==> src/rtl/count_sequencer_pkg.sv <==
// Shared definitions for the BCD display count sequencer.
// Holds the FSM state type, the default timing and digit-limit values,
// and the width of one BCD digit.
package count_sequencer_pkg;

  typedef enum logic [1:0] {
    ST_IDLE  = 2'd0,
    ST_RUN   = 2'd1,
    ST_PAUSE = 2'd2,
    ST_DONE  = 2'd3
  } state_e;

  localparam int unsigned DIGIT_W             = 4;
  localparam int unsigned DEF_TICK_PERIOD     = 5_000_000;
  localparam int unsigned DEF_TICK_W          = 23;
  localparam int unsigned DEF_UNITS_LIMIT     = 10;
  localparam int unsigned DEF_TENS_LIMIT      = 10;
  localparam logic [7:0]  DEF_END_COUNT       = 8'h99;

endpackage

==> src/rtl/count_sequencer_bcd_digit_counter.sv <==
// One BCD digit of the display counter.
// Ports:
//   clk_in  clock
//   rst_n   asynchronous reset, active low
//   en      advance the digit by one this cycle
//   clr     force the digit to zero (wins over en)
//   q       current digit value
//   wrap    digit sits at LIMIT-1, so an enabled step returns it to zero
module bcd_digit_counter
  import count_sequencer_pkg::*;
#(
  parameter int unsigned LIMIT = DEF_UNITS_LIMIT
) (
  input  logic               clk_in,
  input  logic               rst_n,
  input  logic               en,
  input  logic               clr,
  output logic [DIGIT_W-1:0] q,
  output logic               wrap
);

  localparam logic [DIGIT_W-1:0] DIGIT_MAX = DIGIT_W'(LIMIT - 1);

  logic [DIGIT_W-1:0] q_q;
  logic [DIGIT_W-1:0] q_d;

  assign wrap = (q_q == DIGIT_MAX);
  assign q    = q_q;

  always_comb begin
    q_d = q_q;
    if (clr) begin
      q_d = '0;
    end else if (en) begin
      q_d = wrap ? '0 : q_q + 1'b1;
    end
  end

  always_ff @(posedge clk_in or negedge rst_n) begin
    if (!rst_n) begin
      q_q <= '0;
    end else begin
      q_q <= q_d;
    end
  end

endmodule

==> src/rtl/count_sequencer.sv <==
// Run/stop sequencer for the two-digit BCD display counter.
// A prescaler running only in RUN produces a one-cycle tick every TICK_PERIOD
// run cycles; each tick steps the units digit, which cascades into tens.
// Ports:
//   clk_in     board clock
//   rst_n      asynchronous reset, active low
//   start      pulse: run / resume
//   stop       pulse: pause
//   clear      pulse: zero the count and return to IDLE (highest priority)
//   mode_wrap  1: wrap END_COUNT to 0 and keep running; 0: halt in DONE
//   count      {tens, units} BCD value
//   running    high while in RUN
//   done       high while in DONE
//   tick       one-cycle pulse per increment
//   carry      with tick when the units digit is about to wrap
module count_sequencer
  import count_sequencer_pkg::*;
#(
  parameter int unsigned TICK_PERIOD = DEF_TICK_PERIOD,
  parameter int unsigned TICK_W      = DEF_TICK_W,
  parameter int unsigned UNITS_LIMIT = DEF_UNITS_LIMIT,
  parameter int unsigned TENS_LIMIT  = DEF_TENS_LIMIT,
  parameter logic [7:0]  END_COUNT   = DEF_END_COUNT
) (
  input  logic       clk_in,
  input  logic       rst_n,
  input  logic       start,
  input  logic       stop,
  input  logic       clear,
  input  logic       mode_wrap,
  output logic [7:0] count,
  output logic       running,
  output logic       done,
  output logic       tick,
  output logic       carry
);

  localparam logic [TICK_W-1:0] PRESC_LAST = TICK_W'(TICK_PERIOD - 1);

  state_e              state_q, state_d;
  logic [TICK_W-1:0]   presc_q, presc_d;
  logic                tick_q, tick_d;
  logic                carry_q, carry_d;
  logic                running_q, running_d;
  logic                done_q, done_d;

  logic [DIGIT_W-1:0]  units_q;
  logic [DIGIT_W-1:0]  tens_q;
  logic                units_wrap;
  logic                tens_wrap;

  logic                at_end;
  logic                halt;
  logic                digit_clr;
  logic                units_en;
  logic                tens_en;

  // The registered tick is consumed on the edge that ends its high cycle.
  // At the terminal value that edge either halts (count held) or forces
  // both digits to zero, so END_COUNT need not coincide with a natural wrap.
  assign at_end    = ({tens_q, units_q} == END_COUNT);
  assign halt      = tick_q & at_end & ~mode_wrap;
  assign digit_clr = clear | (tick_q & at_end & mode_wrap);
  assign units_en  = tick_q & ~halt;
  assign tens_en   = units_en & units_wrap;

  bcd_digit_counter #(
    .LIMIT (UNITS_LIMIT)
  ) u_units (
    .clk_in (clk_in),
    .rst_n  (rst_n),
    .en     (units_en),
    .clr    (digit_clr),
    .q      (units_q),
    .wrap   (units_wrap)
  );

  bcd_digit_counter #(
    .LIMIT (TENS_LIMIT)
  ) u_tens (
    .clk_in (clk_in),
    .rst_n  (rst_n),
    .en     (tens_en),
    .clr    (digit_clr),
    .q      (tens_q),
    .wrap   (tens_wrap)
  );

  always_comb begin
    state_d = state_q;
    if (clear) begin
      state_d = ST_IDLE;
    end else if (halt) begin
      state_d = ST_DONE;
    end else begin
      unique case (state_q)
        ST_IDLE:  if (start)          state_d = ST_RUN;
        ST_RUN:   if (stop)           state_d = ST_PAUSE;
        ST_PAUSE: if (start && !stop) state_d = ST_RUN;
        ST_DONE:  state_d = ST_DONE;
        default:  state_d = ST_IDLE;
      endcase
    end
  end

  // Prescaler counts every cycle spent in RUN, so a pause keeps the partial
  // period and resume continues exactly where it left off.
  always_comb begin
    presc_d = presc_q;
    tick_d  = 1'b0;
    if (clear || state_q == ST_IDLE) begin
      presc_d = '0;
    end else if (state_q == ST_RUN) begin
      if (presc_q == PRESC_LAST) begin
        presc_d = '0;
        tick_d  = 1'b1;
      end else begin
        presc_d = presc_q + 1'b1;
      end
    end
  end

  always_comb begin
    carry_d   = tick_d & units_wrap;
    running_d = (state_d == ST_RUN);
    done_d    = (state_d == ST_DONE);
  end

  always_ff @(posedge clk_in or negedge rst_n) begin
    if (!rst_n) begin
      state_q   <= ST_IDLE;
      presc_q   <= '0;
      tick_q    <= 1'b0;
      carry_q   <= 1'b0;
      running_q <= 1'b0;
      done_q    <= 1'b0;
    end else begin
      state_q   <= state_d;
      presc_q   <= presc_d;
      tick_q    <= tick_d;
      carry_q   <= carry_d;
      running_q <= running_d;
      done_q    <= done_d;
    end
  end

  assign count   = {tens_q, units_q};
  assign running = running_q;
  assign done    = done_q;
  assign tick    = tick_q;
  assign carry   = carry_q;

endmodule

==> config.mk <==
export PLATFORM = ihp-sg13g2
export DESIGN_NAME = count_sequencer
export DESIGN_NICKNAME = d
export VERILOG_FILES = /design/src/rtl/count_sequencer_pkg.sv /design/src/rtl/count_sequencer_bcd_digit_counter.sv /design/src/rtl/count_sequencer.sv
export SDC_FILE = /design/constraint.sdc
export NUM_CORES = 1
export LEC_CHECK = 0
export ABC_AREA = 1
export ABC_CLOCK_PERIOD_IN_PS = 1930
export BUFFER_PORTS_ARGS = -buffer_cell sg13g2_buf_2
export CAP_MARGIN = 20
export CORE_MARGIN = 35
export CORE_UTILIZATION = 37
export CTS_CLUSTER_SIZE = 5
export DETAILED_ROUTE_END_ITERATION = 6
export MAX_ROUTING_LAYER = Metal4
export PLACE_DENSITY = 0.64
export SYNTH_ARGS = -nofsm -noshare
export SYNTH_HDL_FRONTEND = slang
export SYNTH_SLANG_ARGS = --single-unit
==> constraint.sdc <==
create_clock -name clk_in -period 1.93 [get_ports clk_in]
set_input_delay 0.0965 -clock clk_in [delete_from_list [all_inputs] [get_ports clk_in]]
set_output_delay 0.0965 -clock clk_in [all_outputs]
set_load 0.1 [all_outputs]
# After elaboration in Yosys (flattened, before gate mapping)

Cells that the tools add are included.

$add $sub $neg: 3
Eq/ne operators: 9
Multiplexer cells: 18
Bitwise operators: 9
Reduce and logical (&&, ||, !) cells: 7

Operators by type and width:

| kind                    | count |
|---|---|
| $mux W23                | 3 |
| $mux W4                 | 6 |
| $add A23 B1 Y23 const B | 1 |
| $eq A23 B23 Y1 const B  | 1 |
| $mux W2                 | 5 |
| $add A4 B1 Y4 const B   | 2 |
| $eq A4 B4 Y1 const B    | 2 |
| $eq A8 B8 Y1 const B    | 1 |
| $pmux W2 S4             | 1 |
| $and A1 B1 Y1           | 6 |
| $eq A2 B2 Y1 const B    | 3 |
| $reduce_bool A2 Y1      | 3 |
| $eq A2 B1 Y1 const B    | 2 |
| $mux W1                 | 3 |
| $logic_not A2 Y1        | 1 |
| $not A1 Y1              | 2 |
| $logic_and A1 B1 Y1     | 1 |
| $logic_not A1 Y1        | 1 |
| $logic_or A1 B1 Y1      | 1 |
| $or A1 B1 Y1            | 1 |

Bits in registers: 37
Input port bits: 6
Output and inout port bits: 12
Word-level logic and storage cells: 54

# Logic depth before layout (Yosys ltp)

Gate-level depths: netlist of run 1.

Word-level depth: 8
Mapped depth: 13
Gate-level depth less buffers: 13

# Cells and area by module

A second synthesis of run 1 with hierarchy kept.

Cell total of the unflattened synthesis: 262
Area total of the unflattened synthesis: 3674.1 sq um

By module, submodules not included:

| module            | times used | cells each | area each (sq um) | sequential area each (sq um) |
|---|---|---|---|---|
| count_sequencer   | 1          | 196        | 2727.0            | 1420.7 |
| bcd_digit_counter | 2          | 33         | 473.6             | 196.0 |

# Least setup slack after synthesis of run 1

No wires, ideal clock.

Path kind: register to register
Start: register u_units.q_q[0], in the netlist u_units.q[0]
End: register u_tens.q_q[1], in the netlist u_tens.q[1]
Setup time: 0.129 ns
Data arrival time: 1.611 ns
Data required time: 1.801 ns
Path slack: 0.190 ns
Stages on the path, launching flop included: 11
Path buffers: 0
Period minus slack after synthesis: 1.740 ns
Path through: dfrbpq_1 inv_1 nor4_1 nand3_1 nand2b_1 nand2_1 a21o_1 nand2_1 inv_1 nand3b_1 o21ai_1

Cells in the longest elaborated chain, start to end: 7
Elaborated cells between the ends (all ways): 11

RTL lines:

| element                      | RTL line                                     | source |
|---|---|---|
| start: declaration           | count_sequencer_bcd_digit_counter.sv:24      | `logic [DIGIT_W-1:0] q_q;` |
| start signal: assignment     | count_sequencer_bcd_digit_counter.sv:43      | `q_q <= q_d;` |
| $eq A8 B8 Y1                 | count_sequencer.sv:61                        | `assign at_end = ({tens_q, units_q} == END_COUNT);` |
| $and A1 B1 Y1                | count_sequencer.sv:62, count_sequencer.sv:63 |  |
| $and A1 B1 Y1                | count_sequencer.sv:62                        | `assign halt = tick_q & at_end & ~mode_wrap;` |
| $not A1 Y1                   | count_sequencer.sv:64                        | `assign units_en = tick_q & ~halt;` |
| $and A1 B1 Y1                | count_sequencer.sv:64                        |  |
| $and A1 B1 Y1                | count_sequencer.sv:65                        | `assign tens_en = units_en & units_wrap;` |
| $reduce_bool A2 Y1 (no line) | --                                           |  |
| end signal: assignment       | count_sequencer_bcd_digit_counter.sv:43      |  |
| end: declaration             | count_sequencer_bcd_digit_counter.sv:24      |  |

Several ways; a longest one is shown, not always the timed one.
A chain may end at the register's enable or synchronous reset.

# Final worst setup path of run 1

Start: register presc_q[0]
End: register presc_q[21]

Cells in the longest elaborated chain, start to end: 4
Elaborated cells between the ends (all ways): 5

RTL lines:

| element                                                  | RTL line                                       | source |
|---|---|---|
| start: declaration                                       | count_sequencer.sv:41                          | `logic [TICK_W-1:0] presc_q, presc_d;` |
| start signal: assignment                                 | count_sequencer.sv:139                         | `presc_q <= presc_d;` |
| $add A23 B1 Y23 / $eq A23 B23 Y1 (equally long branches) | count_sequencer.sv:118, count_sequencer.sv:114 |  |
| $mux W23 *                                               | count_sequencer.sv:114                         | `if (presc_q == PRESC_LAST) begin` |
| $mux W23 *                                               | count_sequencer.sv:113                         | `end else if (state_q == ST_RUN) begin` |
| $mux W23 *                                               | count_sequencer.sv:111                         | `if (clear \|\| state_q == ST_IDLE) begin` |

Mark *: on every way between the ends. The rest lies on a longest branch, timed or not. The select of a mux whose other input is x is not followed.

==> impl_metrics.env, run 1 <==
export IMPL_status="finished clean"
export IMPL_avgRoutedWirePerCell_um=20.7
export IMPL_crit_arrival_ps=1800
export IMPL_setup_viol=0
export IMPL_path_max_fanout=4
export IMPL_grt_pass1_vias=1611
export IMPL_fin_setup_tns_ps=0
export IMPL_fin_area_sq_mm=0.00379
export IMPL_finalHoldViolations=0
export IMPL_cts_buffer_depth=2
export IMPL_fin_crit_ps=1700
export IMPL_post_route_period_util_pct=88.2
export IMPL_cts_clk_slew_worst_paths_ps=40
export IMPL_synthDistinctLibCells=21
export IMPL_tightest_slew_ps=263
export IMPL_drt_iter0_markers=85
export IMPL_coreArea_sq_mm=0.00871
export IMPL_timing_final_ws_setup_ps=227
export IMPL_irDropWorstVdd_mv=3.56
export IMPL_cts_sinks=37
export IMPL_grt_pass1_wl_mm=9.31
export IMPL_avgViaCountPerCell=5.71
export IMPL_yosysSeqAreaShare_pct=52.9
export IMPL_place_congestion=0.578
export IMPL_htreeDepth=3
export IMPL_synth_cells=236
export IMPL_port_buffers=17
export IMPL_critical_path_class="reg2reg"
export IMPL_multi_input_area_sq_mm=0.00132
export IMPL_drc=0
export IMPL_postRouteWirelength_mm=5.69
export IMPL_pin_count=18
export IMPL_n_tap_cell=0
export IMPL_dieWidth_um=166
export IMPL_cts_buffers=9
export IMPL_n_fill_cell=545
export IMPL_p_leak_nw=318
export IMPL_die_height_um=166
export IMPL_r2r_slack_ps=230
export IMPL_first_pass_iters=4
export IMPL_cts_root_buf="buf_4"
export IMPL_yosys_most_used_dff="dfrbpq_1"
export IMPL_cts_tree="done"
export IMPL_postRouteAntennaNets=0
export IMPL_place_ws_ps=150
export IMPL_hold_path_class="in2reg"
export IMPL_drive_above_1_share_pct=12.7
export IMPL_required_ps=2020
export IMPL_slew_limit_headroom_pct=89.5
export IMPL_fin_util_pct=43.5
export IMPL_max_freq_mhz=587
export IMPL_initial_core_util_pct=39.4
export IMPL_cp_start_kind="flip-flop"
export IMPL_num_vias=1569
export IMPL_maxSlewViolCount=0
export IMPL_seqCellArea_sq_mm=0.00181
export IMPL_synthesis_nets=242
export IMPL_fin_skew_ps=5.70
export IMPL_synth_area_per_cell_sq_um=14.5
export IMPL_synth_seq_cells=37
export IMPL_drv_cap=0
export IMPL_fp_row_count=24
export IMPL_ys_warn_count=1
export IMPL_antenna_found_initial=0
export IMPL_postCtsHoldBufs=0
export IMPL_dp_hpwl_mm=4.39
export IMPL_clk_latency_ps=220
export IMPL_grt_overflow=0
export IMPL_syn_area_sq_mm=0.00343
export IMPL_syn_to_final_growth_pct=10.4
export IMPL_die_area_sq_mm=0.0276
export IMPL_dpl_instance_area_sq_mm=0.00363
export IMPL_cellPowerDensity_mw_per_mm2=435
export IMPL_track_usage_pct=4.04
export IMPL_endpoint_kind="flip-flop"
export IMPL_grt_max_degree=9
export IMPL_drv_fanout=0
export IMPL_rsz0062_at_grt="no"
export IMPL_fin_nets=280
export IMPL_antenna_cells=0
[per-layer routing]
| layer | wire length, um | GRT usage (%) | vias up |
|---|---|---|---|
| Metal1 | - | - | 874 |
| Metal2 | 3220 | 7.48 | 677 |
| Metal3 | 2350 | 4.52 | 18 |
| Metal4 | 119 | 0 | 0 |
| Metal5 | 0 | - | - |
[worst paths after layout]
| check | start | to | cells past startpoint |
|---|---|---|---|
| setup reg to reg | presc_q[0] | presc_q[21] | 12 |
| setup / recovery | presc_q[0] | presc_q[21] | 12 |
| hold / removal | clear | state_q[1] | 2 |
| min in group asynchronous | rst_n | presc_q[18] | 1 |
| hold reg to reg | presc_q[7] | presc_q[7] | 2 |
| max in group asynchronous | rst_n | running | 3 |
[stage by stage]
stage / total power, mW / std cells / hold slack, ps
2_1_floorplan: 1.26 / 236 / 152
3_3_place_gp: 1.31 / 261 / 256
3_5_place_dp: 1.31 / 261 / 258
4_1_cts: 1.67 / 273 / 13.5
5_1_grt: 1.71 / 275 / 9.35
6_report: 1.65 / 275 / 24.8
[state kept, by name, indices dropped and copies added, names as in the netlist]
register   count
done           1
tick           1
presc_q       23
u_tens.q       4
carry          1
state_q        2
u_units.q      4
running        1
[worst max-delay path, cell delays in order (launching register included)]
cell,delay (ps)
dfrbpq_1,200
nand2_2,70
nor2_2,70
nand4_1,160
nor3_2,160
nand4_1,180
nor3_2,130
nand3_1,200
nor3_2,160
inv_1,70
nand2_1,40
nand3_1,70
o21ai_1,50
[area by class of cell]
class / count / share of cell area, %
multi-input combinational: 149 / 34.9
timing repair buffer: 30 / 6.56
sequential: 37 / 47.9
inverter: 47 / 6.76
clock buffer: 9 / 3.45
clock inverter: 3 / 0.431
[synthesized netlist by cell type, types with 3 or more instances]
cell,n,area [sq um]
nand2_2,4,43.5
nor3_1,10,90.7
nand4_1,6,65.3
dfrbpq_1,37,1810
and2_1,3,27.2
a21oi_1,11,99.8
nand3_1,24,218
nor2_1,17,123
inv_1,47,256
nor3_2,3,49.0
o21ai_1,23,209
nand2_1,37,269
[what timing repair did]
item	4_1_cts	5_1_grt
setup buffers	0	2
gates resized for setup	0	0
endpoints found under the setup margin	0	5
[cell families (layout without fill, tap and decap cells)]
kind of cell,count (synthesis),count (layout),share of synthesized area (%)
and+or+nand+nor,110,110,27.7
DFF,37,37,52.9
xor gates and xnor gates,2,2,0.847
buffers and inverters,50,89,8.57
AOI/OAI and AO/OA,37,37,10.0
[cells in the final DEF (no fill, tap or decap), types with 9 or more instances in the layout]
cell type  synthesis  routed
buf_2              0      17
o21ai_1           23      23
nand2_1           37      37
nand3_1           24      24
buf_1              2      13
dfrbpq_1          37      37
nor2_1            17      17
buf_4              0       9
inv_1             47      50
a21oi_1           11      11
nor3_1            10      10
[where the power goes]
part           switching (mW)  internal (mW)
Sequential             0.0195           1.09
Clock                   0.174          0.175
Combinational           0.149         0.0429
Power figures use the tool's default switching activity.
==> inputs of run 2 (changes only) <==
--- a/config.mk
+++ b/config.mk
@@ -11,9 +11,10 @@
 export CAP_MARGIN = 20
 export CORE_MARGIN = 35
-export CORE_UTILIZATION = 37
+export CORE_UTILIZATION = 33
 export CTS_CLUSTER_SIZE = 5
 export DETAILED_ROUTE_END_ITERATION = 6
 export MAX_ROUTING_LAYER = Metal4
-export PLACE_DENSITY = 0.64
+export PLACE_DENSITY = 0.59
+export RECOVER_POWER = 100
 export SYNTH_ARGS = -nofsm -noshare
 export SYNTH_HDL_FRONTEND = slang
==> constraint.sdc (replaced) <==
create_clock -name clk_in -period 1.93 [get_ports clk_in]
set_input_delay 0.0965 -clock clk_in [delete_from_list [all_inputs] [get_ports clk_in]]
set_output_delay 0.0965 -clock clk_in [all_outputs]
set_load 0.05 [all_outputs]
==> run 2 against run 1 <==
Sequential share of layout area is 0.39 points higher. Die area grew 6.9%. Register-to-register slack is essentially flat. Combinational power is 26% lower. Critical path depth is 2 higher. Worst setup slack better by 15 ps. Hold slack lost 5.6 ps. Largest power group unchanged. Routed wire length shrank 3.4%. Non-clock buffer count is 1 lower. Via count is 0.64% lower. Largest cell class unchanged. Clock power is essentially flat.
==> impl_metrics.env, run 2 (synthesis results as in run 1) <==
export IMPL_intPower_mw=1.30
export IMPL_p_leak_nw=397
export IMPL_multi_input_area_sq_mm=0.00132
export IMPL_path_max_fanout=4
export IMPL_cts_tree="done"
export IMPL_fin_hold_ws_ps=19.2
export IMPL_dp_hpwl_mm=4.37
export IMPL_largest_register_ffs=23
export IMPL_dr_wl_metal3_mm=2.25
export IMPL_syn_to_final_growth_pct=9.52
export IMPL_drv_fanout=0
export IMPL_fin_skew_ps=4.52
export IMPL_postRouteAntennaNets=0
export IMPL_drive_above_1_share_pct=7.66
export IMPL_hold_path_class="in2reg"
export IMPL_cts_root_buf="buf_4"
export IMPL_max_freq_mhz=592
export IMPL_metal4_usage_pct=0
export IMPL_grt_pass1_wl_mm=8.90
export IMPL_maxSlewViolCount=0
export IMPL_swShare_pct=18.6
export IMPL_metal4RoutedLength_um=75
export IMPL_grtUsagemetal2_pct=6.71
export IMPL_top_register="presc_q"
export IMPL_antenna_found_initial=0
export IMPL_endpoint_kind="flip-flop"
export IMPL_avgRoutedWirePerCell_um=20.0
export IMPL_timing_final_ws_setup_ps=242
export IMPL_fin_crit_ps=1690
export IMPL_dieWidth_um=172
export IMPL_postRouteWirelength_mm=5.49
export IMPL_drt_iter0_markers=52
export IMPL_antenna_cells=0
export IMPL_seqCellArea_sq_mm=0.00181
export IMPL_drc=0
export IMPL_place_ws_ps=184
export IMPL_place_congestion=0.571
export IMPL_pin_count=18
export IMPL_grt_overflow=0
export IMPL_p_seq_share_pct=69.2
export IMPL_first_pass_iters=4
export IMPL_cellPowerDensity_mw_per_mm2=425
export IMPL_track_usage_pct=3.70
export IMPL_rsz0062_at_grt="no"
export IMPL_cts_buffers=9
export IMPL_grt_max_degree=9
export IMPL_finalHoldViolations=0
export IMPL_grtUsagemetal3_pct=4.24
export IMPL_clk_latency_ps=220
export IMPL_required_ps=2030
export IMPL_wirelength_metal2_mm=3.17
export IMPL_status="finished clean"
export IMPL_final_common_cell="inv_1"
export IMPL_fin_nets=279
export IMPL_drv_cap=0
export IMPL_die_area_sq_mm=0.0296
export IMPL_num_vias=1559
export IMPL_cp_start_kind="flip-flop"
export IMPL_tightest_slew_ps=265
export IMPL_initial_core_util_pct=34.3
export IMPL_layout_common_cells="50 x inv_1, 39 x nand2_1, 37 x dfrbpq_1, 24 x nand3_1, 24 x buf_1"
export IMPL_coreArea_sq_mm=0.0100
export IMPL_grt_pass1_vias=1601
export IMPL_fin_util_pct=37.6
export IMPL_fp_row_count=26
export IMPL_busiest_layer="Metal2"
export IMPL_pwr_share_comb_pct=8.9
export IMPL_n_fill_cell=669
export IMPL_htreeDepth=3
export IMPL_port_buffers=17
export IMPL_cts_clk_slew_worst_paths_ps=40
export IMPL_setup_viol=0
export IMPL_irDropWorstVdd_mv=3.03
export IMPL_clock_power_share_pct=21.9
export IMPL_die_height_um=172
export IMPL_cts_buffer_depth=2
export IMPL_fin_setup_tns_ps=0
export IMPL_p_switching_mw=0.297
export IMPL_n_tap_cell=0
export IMPL_avgViaCountPerCell=5.69
export IMPL_crit_arrival_ps=1790
export IMPL_cts_sinks=37
export IMPL_slew_limit_headroom_pct=89.4
export IMPL_critical_path_class="reg2reg"
export IMPL_post_route_period_util_pct=87.5
-- run 2: cell type report --
| class | instances | share of cell area [%] |
|---|---|---|
| clock buffer | 9 | 3.48 |
| multi-input combinational | 149 | 35.0 |
| sequential | 37 | 48.3 |
| inverter | 47 | 6.81 |
| clock inverter | 3 | 0.435 |
| timing repair buffer | 29 | 5.99 |
-- run 2: worst paths after layout --
kind	slack, ps	endpoint	startpoint	cells past startpoint
worst min-delay path	20	state_q[1]	clear	2
min in group asynchronous	170	u_units.q[3]	rst_n	1
max in group asynchronous	1250	presc_q[18]	rst_n	3
worst min register to register	300	u_units.q[3]	u_units.q[3]	1
worst max-delay path	240	presc_q[22]	presc_q[1]	14
worst max register to register	240	presc_q[22]	presc_q[1]	14
-- run 2: through the flow --
step | area [sq um] | cells | total power, mW
floorplan | 3430 | 236 | 1.22
global placement | 3620 | 260 | 1.27
detailed placement | 3620 | 260 | 1.27
CTS | 3760 | 272 | 1.62
global route | 3760 | 274 | 1.65
finish | 3760 | 274 | 1.60
-- run 2: repair_timing --
action,CTS,global route
setup buffers,0,2
setup endpoints to repair,0,5
gates resized for setup,0,0
hold buffers,0,0
-- run 2: metal layers --
metal | share of wire [%] | vias to the layer above
Metal2 | 58 | 672
Metal5 | 0 | -
Metal3 | 41 | 17
Metal4 | 1.4 | 0
Metal1 | - | 870
-- run 2: worst max-delay path: stages (launching register included) --
cell	delay (ps)
dfrbpq_1	200
nand2_2	80
nor2_2	80
nand4_1	110
buf_1	120
nor3_2	130
nand4_1	160
nor3_2	130
nand3_1	110
buf_4	100
nor3_2	100
nand2_1	90
nand2_1	40
nand3_1	60
nand2_1	40
-- run 2: power by group through the flow --
stage | registers [mW] | logic, mW | clock network [mW]
6_report | 1.11 | 0.142 | 0.349
5_1_grt | 1.11 | 0.158 | 0.387
4_1_cts | 1.11 | 0.151 | 0.360
3_5_place_dp | 1.12 | 0.150 | 0
3_3_place_gp | 1.12 | 0.150 | 0
2_1_floorplan | 1.16 | 0.0609 | 0
